--- src/rtl/tdc_timestamp_builder_pkg.sv ---
// tdc_timestamp_builder_pkg: shared widths, defaults and word-source encoding for the TDC timestamp builder
package tdc_timestamp_builder_pkg;
    localparam int FINE_WIDTH = 5;
    localparam int DEF_COARSE_WIDTH = 11;
    localparam int DEF_FIFO_DEPTH = 8;
    localparam logic [FINE_WIDTH-1:0] MARKER_FINE = '0;

    typedef enum logic [1:0] {SRC_NONE, SRC_HIT, SRC_MARKER} word_src_e;

    function automatic int marker_tag_pos(input int coarse_width);
        return coarse_width + FINE_WIDTH;
    endfunction
endpackage

--- src/rtl/tdc_timestamp_builder_sync_fifo.sv ---
// tdc_sync_fifo: synchronous FIFO with registered pointers, occupancy count and fall-through head
module tdc_sync_fifo #(
    parameter int WIDTH = 17,
    parameter int DEPTH = 8
) (
    input  logic                     clk,
    input  logic                     rst,
    input  logic                     push,
    input  logic [WIDTH-1:0]         push_data,
    input  logic                     pop,
    output logic [WIDTH-1:0]         head,
    output logic                     valid,
    output logic                     full,
    output logic [$clog2(DEPTH):0]   count
);
    localparam int AW = $clog2(DEPTH);

    logic [WIDTH-1:0] mem_q [DEPTH];
    logic [AW-1:0]    wr_ptr_q, wr_ptr_d, rd_ptr_q, rd_ptr_d;
    logic [AW:0]      count_q, count_d;
    logic             do_push, do_pop;

    always_comb begin
        do_pop   = pop && (count_q != '0);
        do_push  = push && (!count_q[AW] || do_pop);
        wr_ptr_d = wr_ptr_q + AW'(do_push);
        rd_ptr_d = rd_ptr_q + AW'(do_pop);
        count_d  = count_q + {{AW{1'b0}}, do_push} - {{AW{1'b0}}, do_pop};
    end

    always_ff @(posedge clk) begin
        if (rst) begin
            wr_ptr_q <= '0;
            rd_ptr_q <= '0;
            count_q  <= '0;
        end else begin
            if (do_push) mem_q[wr_ptr_q] <= push_data;
            wr_ptr_q <= wr_ptr_d;
            rd_ptr_q <= rd_ptr_d;
            count_q  <= count_d;
        end
    end

    assign head  = mem_q[rd_ptr_q];
    assign valid = count_q != '0;
    assign full  = count_q[AW];
    assign count = count_q;
endmodule

--- src/rtl/tdc_timestamp_builder.sv ---
// tdc_timestamp_builder: coarse counter, hit/rollover-marker arbitration, sticky overflow and output FIFO
module tdc_timestamp_builder
    import tdc_timestamp_builder_pkg::*;
#(
    parameter int COARSE_WIDTH = DEF_COARSE_WIDTH,
    parameter int FIFO_DEPTH   = DEF_FIFO_DEPTH
) (
    input  logic                               clk,
    input  logic                               rst,
    input  logic                               en,
    input  logic                               hit_valid,
    input  logic [FINE_WIDTH-1:0]              fine,
    input  logic                               clr_ovf,
    input  logic                               out_ready,
    output logic                               out_valid,
    output logic [COARSE_WIDTH+FINE_WIDTH:0]   out_data,
    output logic [$clog2(FIFO_DEPTH):0]        fifo_count,
    output logic                               ovf
);
    localparam int W = marker_tag_pos(COARSE_WIDTH) + 1;

    logic [COARSE_WIDTH-1:0] coarse_q, coarse_d;
    logic                    pending_q, pending_d;
    logic                    ovf_q, ovf_d;
    word_src_e               src;
    logic                    wrap, pop, room, push, full;
    logic [W-1:0]            push_data;

    // A hit always wins the write slot; the marker waits for a hit-free cycle with room
    always_comb begin
        wrap      = en && (coarse_q == '1);
        coarse_d  = en ? coarse_q + COARSE_WIDTH'(1) : coarse_q;
        src       = (en && hit_valid) ? SRC_HIT : pending_q ? SRC_MARKER : SRC_NONE;
        pop       = out_valid && out_ready;
        room      = !full || pop;
        push      = (src != SRC_NONE) && room;
        push_data = (src == SRC_HIT) ? {1'b0, coarse_q, fine} : {1'b1, {COARSE_WIDTH{1'b1}}, MARKER_FINE};
        pending_d = wrap || (pending_q && !((src == SRC_MARKER) && room));
        ovf_d     = ((src == SRC_HIT) && !room) || (ovf_q && !clr_ovf);
    end

    always_ff @(posedge clk) begin
        if (rst) begin
            coarse_q  <= '0;
            pending_q <= 1'b0;
            ovf_q     <= 1'b0;
        end else begin
            coarse_q  <= coarse_d;
            pending_q <= pending_d;
            ovf_q     <= ovf_d;
        end
    end

    tdc_sync_fifo #(.WIDTH(W), .DEPTH(FIFO_DEPTH)) u_fifo (
        .clk       (clk),
        .rst       (rst),
        .push      (push),
        .push_data (push_data),
        .pop       (pop),
        .head      (out_data),
        .valid     (out_valid),
        .full      (full),
        .count     (fifo_count)
    );

    assign ovf = ovf_q;
endmodule

--- config.mk ---
export PLATFORM = ihp-sg13g2
export DESIGN_NAME = tdc_timestamp_builder
export DESIGN_NICKNAME = d
export VERILOG_FILES = /design/src/rtl/tdc_timestamp_builder_pkg.sv /design/src/rtl/tdc_timestamp_builder_sync_fifo.sv /design/src/rtl/tdc_timestamp_builder.sv
export SDC_FILE = /design/constraint.sdc
export NUM_CORES = 1
export LEC_CHECK = 0
export CAP_MARGIN = 10
export CORE_ASPECT_RATIO = 0.9
export CORE_MARGIN = 22
export CORE_UTILIZATION = 40
export DETAILED_ROUTE_END_ITERATION = 7
export DONT_BUFFER_PORTS = 1
export GPL_TIMING_DRIVEN = 0
export PLACE_DENSITY = 0.64
export SYNTH_ARGS = -nofsm -noshare
export SYNTH_HDL_FRONTEND = slang
export SYNTH_SLANG_ARGS = --single-unit
--- constraint.sdc ---
create_clock -name clk -period 2.33 [get_ports clk]
set_clock_uncertainty 0.2 [all_clocks]
set_input_delay 0.466 -clock clk [delete_from_list [all_inputs] [get_ports clk]]
set_output_delay 0.466 -clock clk [all_outputs]
set_load 0.1 [all_outputs]
Yosys cells after proc, flatten, opt, wreduce, memory -nomap -nowiden

Memory sizes are Yosys's and may differ from the RTL's. A register that Yosys moved wholly into a read port is not among the register bits.
Index checks and enable logic that the tools add are counted.
Widths: inputs -> output; s select.

Reduce and logical (&&, ||, !) cells: 20
Equal/unequal tests: 3
$mul: 0
$add $sub $neg: 5
Shift-type cells: 0
Div/mod/pow operators: 0
Mux-type cells: 7
Bitwise logic cells: 0
Order comparisons: 0

Operators with widths:

| cell                  | count |
|---|---|
| $mux 17               | 1 |
| $add 11x1->11 const B | 1 |
| $eq 11x11->1 const B  | 1 |
| $logic_and 1x1->1     | 10 |
| $add 3x1->3           | 2 |
| $add 4x1->4           | 1 |
| $logic_not 1->1       | 4 |
| $logic_or 1x1->1      | 4 |
| $mux 2                | 2 |
| $reduce_bool 4->1     | 1 |
| $sub 4x1->4           | 1 |
| $mux 1                | 3 |
| $mux 3                | 1 |
| $eq 2x1->1 const B    | 1 |
| $eq 2x2->1 const B    | 1 |
| $reduce_bool 2->1     | 1 |

Latch bits: 0
Input port bits: 11
Memory bits (read-only): 0
Logic and storage cells: 42
Memories kept: 1
Memory bits (writable): 136
Register bits: 23

Memory list:

| name         | depth | bits a word | rd ports | clocked after Yosys merged registers in | write ports | RTL line                              | source |
|---|---|---|---|---|---|---|---|
| u_fifo.mem_q | 8     | 17          | 1        | 1                                       | 1           | tdc_timestamp_builder_sync_fifo.sv:18 | `logic [WIDTH-1:0] mem_q [DEPTH];` |

Longest topological paths before layout

Gate-level depths: netlist (run 1).

Depth after elaboration: 8
Depth in mapped cells: 8

Hierarchy

From an unflattened synthesis (run 1), not the netlist that was laid out.

Cell total of the unflattened synthesis: 539
Area, all modules: 13972.6 µm²

Modules (own cells, without submodules):

| module                | area an instance (µm²) | seq. area each (µm²) | cells an instance | times used |
|---|---|---|---|---|
| tdc_sync_fifo         | 12655.4                | 7152.4               | 454               | 1 |
| tdc_timestamp_builder | 1317.2                 | 636.9                | 85                | 1 |

Worst setup path after synthesis (run 1)

OpenSTA, ideal clock, no wires.

Kind: register to output
Start point: reg u_fifo.rd_ptr_q[2] (netlist name)
End point: out out_data[0]
Path buffers: 2
Slack: 0.555 ns
Arrival time: 1.109 ns
Cell stages (with the launch flop): 5
Cells stage by stage: dfrbpq_1 -> buf_2 -> buf_4 -> mux4_1 -> mux2_1

RTL lines:

| item      | RTL line                    | source |
|---|---|---|
| to (decl) | tdc_timestamp_builder.sv:16 | `output logic [COARSE_WIDTH+FINE_WIDTH:0] out_data,` |

==> results of run 1 <==
[worst min-delay path by stage]
stage | slack (ns) | endpoint | startpoint
2_1_floorplan | 0.06 | u_fifo.mem_q[4][0] | u_fifo.mem_q[4][0]
3_3_place_gp | 0.07 | u_fifo.mem_q[0][3] | u_fifo.mem_q[0][3]
3_5_place_dp | 0.08 | u_fifo.mem_q[4][6] | u_fifo.mem_q[4][6]
4_1_cts | 0.05 | ovf | clr_ovf
5_1_grt | 0.06 | ovf | clr_ovf
6_report | 0.06 | ovf | clr_ovf
[critical path: stages (launching register included)]
cell      delay (ns)
dfrbpq_1        0.17
buf_1           0.15
buf_4           0.19
buf_1           0.16
buf_4           0.17
mux2_2          0.34
[per-stage QoR]
step                utilization  std cells
floorplan                     -        822
global placement          0.436        822
detailed placement        0.445        864
CTS                       0.493        914
global route              0.494        914
finish                    0.494        914
[flip-flops by register name, summed over array words and instances, names as in the netlist]
name	flops
coarse_q	11
u_fifo.count	4
u_fifo.wr_ptr_q	3
u_fifo.rd_ptr_q	3
pending_q	1
u_fifo.mem_q	136
ovf	1
[power by group]
part	internal (mW)	total [mW]	switching, mW
Sequential	3.96	4.03	0.0721
Clock	2.04	2.95	0.915
Combinational	0.195	0.631	0.435
[what timing repair did]
action	4_1_cts	5_1_grt
resized for setup	34	7
setup buffers	0	0
setup endpoints to repair	17	14
hold endpoints to repair	0	0
[routing by layer]
metal	share of wire	track usage
Metal2	0.55	0.174
Metal5	0	0
Metal4	0.017	0
Metal3	0.44	0.109
[cell usage after synthesis, drive strengths merged, types with 3 or more instances]
cell type	n	area (sq um)
a21oi	3	27.2
buf	56	720
dfrbpq	159	7790
inv	5	27.2
mux2	17	308
mux4	34	1300
nand2	150	1090
nand2b	5	45.4
nand3	5	45.4
nand4	12	131
nor2	37	308
nor2b	5	49.0
nor3	4	36.3
o21ai	140	1270
xnor2	8	116
xor2	9	131
[final cells by class]
cell class | instances | area share
Buffer | 56 | 0.0439
Clock buffer | 49 | 0.0903
Clock inverter | 1 | 0.000327
Inverter | 5 | 0.00163
Multi-Input combinational cell | 443 | 0.303
Sequential cell | 159 | 0.467
Tie cell | 159 | 0.0692
Timing Repair Buffer | 42 | 0.0244
[kinds of logic (layout without fill, tap and decap cells)]
family                 Yosys count  in the layout
buffers and inverters           61            153
flip-flops                     159            159
AO/OA/AOI/OAI                  147            147
XOR/XNOR                        17             17
AND/OR/NAND/NOR                228            228
multiplexers                    51             51
other                            1            159
==> qor.yml, run 1 <==
r2r.worst_path.cells: 5
syn_avg_cell_area_sq_um: 20.4
synth_compound_area_frac: 0.0992
cp_max_fo: 8
dieWidth_microns: 238
seq_area_frac_synth: 0.574
wl_metal3_mm: 11.6
diodes: 0
die_area_sq_um: 52100
detail-route-antenna-nets: 0
synth_seq_cells: 159
dr.pass1.iters: 4
antenna_found_initial: 0
cts.sinks: 159
synth_flop_cell: "dfrbpq_1"
synth_comb_area_leader: "simple AND/OR/NAND/NOR gates"
rsz0062_at_grt: "no"
cts_root_buffer: "buf_8"
relSlewSlack: 0.796
wl_metal4_microns: 463
grt_util_all_layers: 0.0690
worst_pin_slew_ns: 0.512
path_clk_slew_ns: 0.03
core-area_sq_um: 33700
drv_fanout: 1
h-tree-depth: 5
startpoint_type: "register"
finalMaxSlewViolations: 0
seq_area_sq_um: 7790
drive_gt1_frac: 0.146
die_h_microns: 219
yosysWarnings: 1
violations: "max-fanout violations"
drv_cap: 0
syn_inst: 664
mostFrequentLayoutCells: "dfrbpq_1, tiehi, nand2_1, o21ai_1"
routed_wl_mm: 26.6
peakVddDrop_mv: 5.82
dp_hpwl_mm: 20.1
outcome: "finished, violations left"
tns_ns: 0
initial_core_util: 0.402
num_tap_cells: 0
arrival_ns: 1.55
synthSimpleGateAreaFrac: 0.134
synth_xor_xnor_area_share: 0.0182
dpl_cell_area_sq_um: 15000
ys_types: 31
rr_startpoint: "u_fifo.count[2]"
powerDensity_nw_per_um2: 457
endpoint_kind: "primary output"
final_nets: 926
cts_tree: "done"
grt_max_degree: 17
place.gp.congestion: 0.486
reg2reg_slack_ns: 0.46
hold_depth: 3
route.detailed.drc: 0
max_freq_mhz: 450
num_rows: 46
clk_path_buf_depth: 3
holdWs_ns: 0.0594
total_power_mw: 7.61
wl_per_cell_microns: 29.1
postCtsHoldBufs: 0
grt_pass1_vias: 5652
port_buffers: 0
p_leak_nw: 1170
nFillCells: 1873
finalInstanceArea_sq_um: 16700
multi_input_area_sq_um: 5050
io_pins: 34
overflow: 0
viasPerCell: 5.94
endpoint: "out_data[13]"
hold_viol: 0
hold_path.class: "in -> reg"
r2r-end: "u_fifo.rd_ptr_q[2]"
timing.final.crit_share: 0.953
final.setup.worst_slack_ns: 0.110
clock_latency_ns: 0.37
grt_first_pass_wirelength_mm: 40.3
muxShareOfSynthArea: 0.118
synth_area_sq_um: 13600
startpoint: "u_fifo.rd_ptr_q[1]"
final-setup-viol-count: 0
drtIter0Drc: 259
cts_made_buffers: 49
crit_required_ns: 1.66
syn2layout_area_growth_pct: 22.9
layout_min_cycle_time_ns: 2.22
via_count: 5425
wl_metal2_mm: 14.5
dp_slack_ns: 0.0123
critical_path_class: "reg -> out"
(Power assumes the default switching activity.)
==> run 2, diff against run 1 <==
SYNTH_HIERARCHICAL = 1   (was not set)
==> run 2 against run 1 <==
Compared with the run above:
- the run still ends with max-fanout violations unresolved
- maximum frequency shrank 2.1%
- flip-flop and latch count unchanged
- critical path depth rose by 9
- clock-buffer cell count is the same
- first-iteration DRC count is 38% lower
- via count shrank 14%
- critical endpoint is now u_fifo/mem_q[7][9]
- highest routed layer is now Metal5
==> qor.yml, run 2 <==
synth_flop_cell: "dfrbpq_1"
arrival_ns: 2.32
synth_area_sq_um: 14000
grt_pass1_vias: 5233
reg2reg_slack_ns: 0.06
layout_min_cycle_time_ns: 2.27
peakVddDrop_mv: 2.93
final_common_cell: "tiehi"
hold_path_end: "coarse_q[0]"
yosysMostFrequentCell: "dfrbpq_1"
clk_path_buf_depth: 3
viasPerCell: 5.79
diodes: 0
tns_ns: 0
critical_path_class: "reg -> reg"
drive_gt1_frac: 0.166
port_buffers: 0
h-tree-depth: 5
seq_area_sq_um: 7790
final-setup-viol-count: 0
cts_root_buffer: "buf_8"
cts.sinks: 159
rr_startpoint: "u_fifo/count[0]"
nFillCells: 1771
total_power_mw: 7.61
num_rows: 46
die_h_microns: 221
ys_types: 33
yosysWarnings: 4
r2r-end: "u_fifo/mem_q[7][9]"
hold_viol: 0
syn2layout_area_growth_pct: 24.5
relSlewSlack: 0.823
synthTopCellsByCount: "dfrbpq_1, mux2_1, mux4_1, buf_1, nor2_1"
worst_pin_slew_ns: 0.444
seq_area_frac_synth: 0.557
overflow: 0
wl_per_cell_microns: 32.2
grt_max_degree: 17
synth_top_area_frac: 0.557
yosys-top-cells-area: "dfrbpq_1, mux2_1, mux4_1"
largest_register_ffs: 136
top_register: "u_fifo/mem_q"
hold_path.class: "in -> reg"
outcome: "finished, violations left"
syn_inst: 539
crit_required_ns: 2.38
syn_avg_cell_area_sq_um: 25.9
dieWidth_microns: 241
rsz0062_at_grt: "yes"
core-area_sq_um: 34200
hold_depth: 2
grt_util_all_layers: 0.0669
max_freq_mhz: 441
num_tap_cells: 0
endpoint_kind: "register"
dr.pass1.iters: 4
finalMaxSlewViolations: 0
timing.final.crit_share: 0.973
dp_hpwl_mm: 18.7
clock_latency_ns: 0.37
drv_fanout: 1
multi_input_area_sq_um: 5370
final_nets: 813
cp_max_fo: 8
powerDensity_nw_per_um2: 437
violations: "max-fanout violations"
io_pins: 34
detail-route-antenna-nets: 0
min_from: "en"
die_area_sq_um: 53300
routed_wl_mm: 25.8
mostFrequentLayoutCells: "tiehi, dfrbpq_1, mux2_1, buf_1, buf_8"
via_count: 4641
grt_first_pass_wirelength_mm: 39.4
initial_core_util: 0.408
cts_made_buffers: 49
fin_cells: 801
synth_top_cell_by_area: "dfrbpq_1"
cts_tree: "done"
synth_seq_cells: 159
drtIter0Drc: 161
place.gp.congestion: 0.476
route.detailed.drc: 0
drv_cap: 0
startpoint_type: "register"
antenna_found_initial: 0
p_leak_nw: 1190
place_inst: 720
r2r.worst_path.cells: 14
path_clk_slew_ns: 0.03
run 2: stage by stage:
stage                     hold slack, ns  setup slack, ns   util  cell area, sq um
after floorplan                   0.0800          0.00679      -             15100
after global placement            0.0973           -0.243  0.442             15100
after detailed placement           0.102            -1.14  0.447             15300
after CTS                        0.00452          -0.0310  0.505             17300
after global routing             0.00145          -0.0300  0.508             17400
final                             0.0197           0.0623  0.508             17400
run 2: worst max-delay path: stages, from the launching register on:
cell	delay [ns]
dfrbpq_2	0.34
buf_8	0.14
or4_1	0.09
buf_8	0.13
nand2_2	0.08
buf_1	0.09
inv_2	0.05
buf_8	0.08
nand2b_2	0.10
nand3_1	0.17
nor2_1	0.16
buf_8	0.14
buf_16	0.08
buf_4	0.14
mux2_1	0.18
run 2: metal layers:
layer / vias to the layer above / wire length, microns / GRT usage
Metal5: - / 6 / 0
Metal4: 2 / 285 / 0.000995
Metal3: 55 / 11400 / 0.107
Metal2: 2124 / 14100 / 0.167
Metal1: 2460 / - / -
run 2: area by class of cell:
type,instances,share of cell area
flip-flops and latches,159,0.448
repair buffers,58,0.0407
inverters,12,0.00386
clock buffers,49,0.0865
multi-input cells,312,0.309
tie cells,159,0.0663
plain buffers,51,0.0458
clock inverters,1,0.000313
run 2: cell families after synthesis:
family	synth area share
other	0.00104
AOI/OAI and AO/OA	0.0112
muxes	0.292
buffers and inverters	0.0603
and+or+nand+nor	0.0612
DFF	0.557
xor gates and xnor gates	0.0166
run 2: worst max path at each step:
stage               depth (start not counted)  slack (ns)             from                   to
finish                                     14        0.06  u_fifo/count[0]   u_fifo/mem_q[7][9]
global route                               14       -0.03  u_fifo/count[0]  u_fifo/mem_q[7][11]
CTS                                        24       -0.03  u_fifo/count[0]            pending_q
detailed placement                         14       -1.14  u_fifo/count[2]  u_fifo/mem_q[3][12]
global placement                           11       -0.24  u_fifo/count[2]  u_fifo/mem_q[3][13]
floorplan                                  12       0.007  u_fifo/count[2]  u_fifo/mem_q[2][10]
run 2: power by group:
| group | switching (mW) | internal [mW] |
|---|---|---|
| sequential | 0.0830 | 3.94 |
| combinational | 0.374 | 0.256 |
| clock | 0.915 | 2.04 |
| total | 1.37 | 6.23 |
run 2: what timing repair did:
action	4_1_cts	5_1_grt
pin swaps	7	6
endpoints found under the hold margin	2	0
hold buffers	1	0
resized for setup	70	15
setup buffers	37	7
setup endpoints to repair	160	55
==> run 3, diff against run 2 <==
CAP_MARGIN = not set   (was 10)
CTS_CLUSTER_SIZE = 4   (was not set)
REMOVE_ABC_BUFFERS = 1   (was not set)
==> run 3 against run 2 <==
Compared with the run above:
- the flow still finishes with violations (max-fanout violations)
- cell area decreased by 2.3%
- highest routed layer is now Metal4
- largest power group unchanged
- critical path depth is 3 lower
- hold slack better by 0.0072 ns
- routed wire length is 0.25% lower
- die area is the same
- clock-buffer cell count did not move
- first-iteration DRC count increased by 41%
- maximum frequency decreased by 0.52%
- register-to-register slack is essentially flat
- largest cell class unchanged
==> qor.yml, run 3 (same netlist as run 2, synthesis figures left out) <==
outcome: "finished, violations left"
violations: "max-fanout violations"
reg2reg_slack_ns: 0.05
r2r-end: "u_fifo/mem_q[5][2]"
diodes: 0
timing.final.crit_share: 0.978
drv_fanout: 1
relSlewSlack: 0.825
port_buffers: 0
wl_per_cell_microns: 33.5
dieWidth_microns: 241
wl_metal2_mm: 13.7
rsz0062_at_grt: "yes"
antenna_found_initial: 0
wl_metal4_microns: 305
powerDensity_nw_per_um2: 446
syn2layout_area_growth_pct: 21.7
max_freq_mhz: 439
critical_path_class: "reg -> reg"
tns_ns: 0
r2r.worst_path.cells: 11
overflow: 0
core-area_sq_um: 34200
grt_util_all_layers: 0.0643
route.detailed.drc: 0
path_clk_slew_ns: 0.03
mostFrequentLayoutCells: "tiehi, dfrbpq_1, mux2_1, buf_8, buf_1"
worst_pin_slew_ns: 0.440
num_rows: 46
arrival_ns: 2.33
peakVddDrop_mv: 7.62
cts_root_buffer: "buf_8"
drtIter0Drc: 227
top_register: "u_fifo/mem_q"
dpl_cell_area_sq_um: 14600
hold_path_end: "coarse_q[0]"
final_common_cell: "tiehi"
cts_tree: "done"
endpoint_kind: "register"
nFillCells: 1780
io_pins: 34
total_power_mw: 7.58
place_inst: 682
rr_startpoint: "u_fifo/count[2]"
holdWs_ns: 0.0269
initial_core_util: 0.408
via_count: 4599
fin_cells: 769
num_tap_cells: 0
dp_hpwl_mm: 17.8
drive_gt1_frac: 0.161
final.setup.worst_slack_ns: 0.0505
cts.sinks: 159
layout_min_cycle_time_ns: 2.28
die_h_microns: 221
dr.pass1.iters: 4
grt_first_pass_wirelength_mm: 37.8
crit_required_ns: 2.38
final-setup-viol-count: 0
utilization: 0.497
viasPerCell: 5.98
min_from: "en"
finalMaxSlewViolations: 0
dp_slack_ns: -1.60
grt_pass1_vias: 4853
hold_path.class: "in -> reg"
final_nets: 781
drv_cap: 0
die_area_sq_um: 53300
place.gp.congestion: 0.487
cp_max_fo: 7
clock_latency_ns: 0.37
routed_wl_mm: 25.7
finalInstanceArea_sq_um: 17000
hold_depth: 2
wl_metal3_mm: 11.7
hold_viol: 0
startpoint_type: "register"
p_leak_nw: 1210
clk_path_buf_depth: 3
h-tree-depth: 5
grt_max_degree: 22
detail-route-antenna-nets: 0
largest_register_ffs: 136
cts_made_buffers: 49
==> run 3: power breakdown <==
part	switching (mW)	internal, mW	total (mW)
clock	0.917	2.04	2.95
combinational	0.366	0.239	0.605
sequential	0.0836	3.94	4.03
total	1.37	6.22	7.58
==> run 3: how the worst max path moves through the flow <==
stage                    startpoint                 end  slack (ns)  cells past startpoint
floorplan           u_fifo/count[3]  u_fifo/mem_q[2][0]       -0.72                      6
global placement    u_fifo/count[3]  u_fifo/mem_q[2][2]       -1.81                      6
detailed placement  u_fifo/count[3]  u_fifo/mem_q[6][2]       -1.60                     10
CTS                 u_fifo/count[2]  u_fifo/mem_q[3][3]       0.004                      9
global route        u_fifo/count[2]  u_fifo/mem_q[7][3]       -0.08                     11
finish              u_fifo/count[2]  u_fifo/mem_q[5][2]        0.05                     11
==> run 3: worst max-delay path: stages (launching register included) <==
cell      delay [ns]
dfrbpq_2        0.36
or4_2           0.38
nand2_2         0.13
a22oi_1         0.16
buf_1           0.12
buf_2           0.09
nand3_1         0.12
buf_2           0.12
nor2_2          0.11
buf_8           0.12
buf_8           0.09
mux2_1          0.16
==> run 3: timing repair <==
item	4_1_cts	5_1_grt
setup buffers	19	15
endpoints found under the setup margin	162	87
hold buffers	1	0
cloned	0	0
pin swaps	10	7
gates resized for setup	71	29
hold endpoints to repair	21	0
==> run 3: layer usage <==
| layer | GRT usage | vias up | share of wire |
|---|---|---|---|
| Metal5 | 0 | - | 0 |
| Metal4 | 0 | 0 | 0.012 |
| Metal3 | 0.107 | 51 | 0.45 |
| Metal2 | 0.155 | 2162 | 0.53 |
| Metal1 | - | 2386 | - |
==> run 3: cell type report <==
cell class,count,area [sq um],share of cell area
Sequential cell,159,7790,0.458
Multi-Input combinational cell,312,5380,0.316
Clock buffer,49,1500,0.0885
Tie cell,159,1150,0.0679
Timing Repair Buffer,77,1100,0.0647
Inverter,12,65.3,0.00384
Clock inverter,1,5.44,0.000320
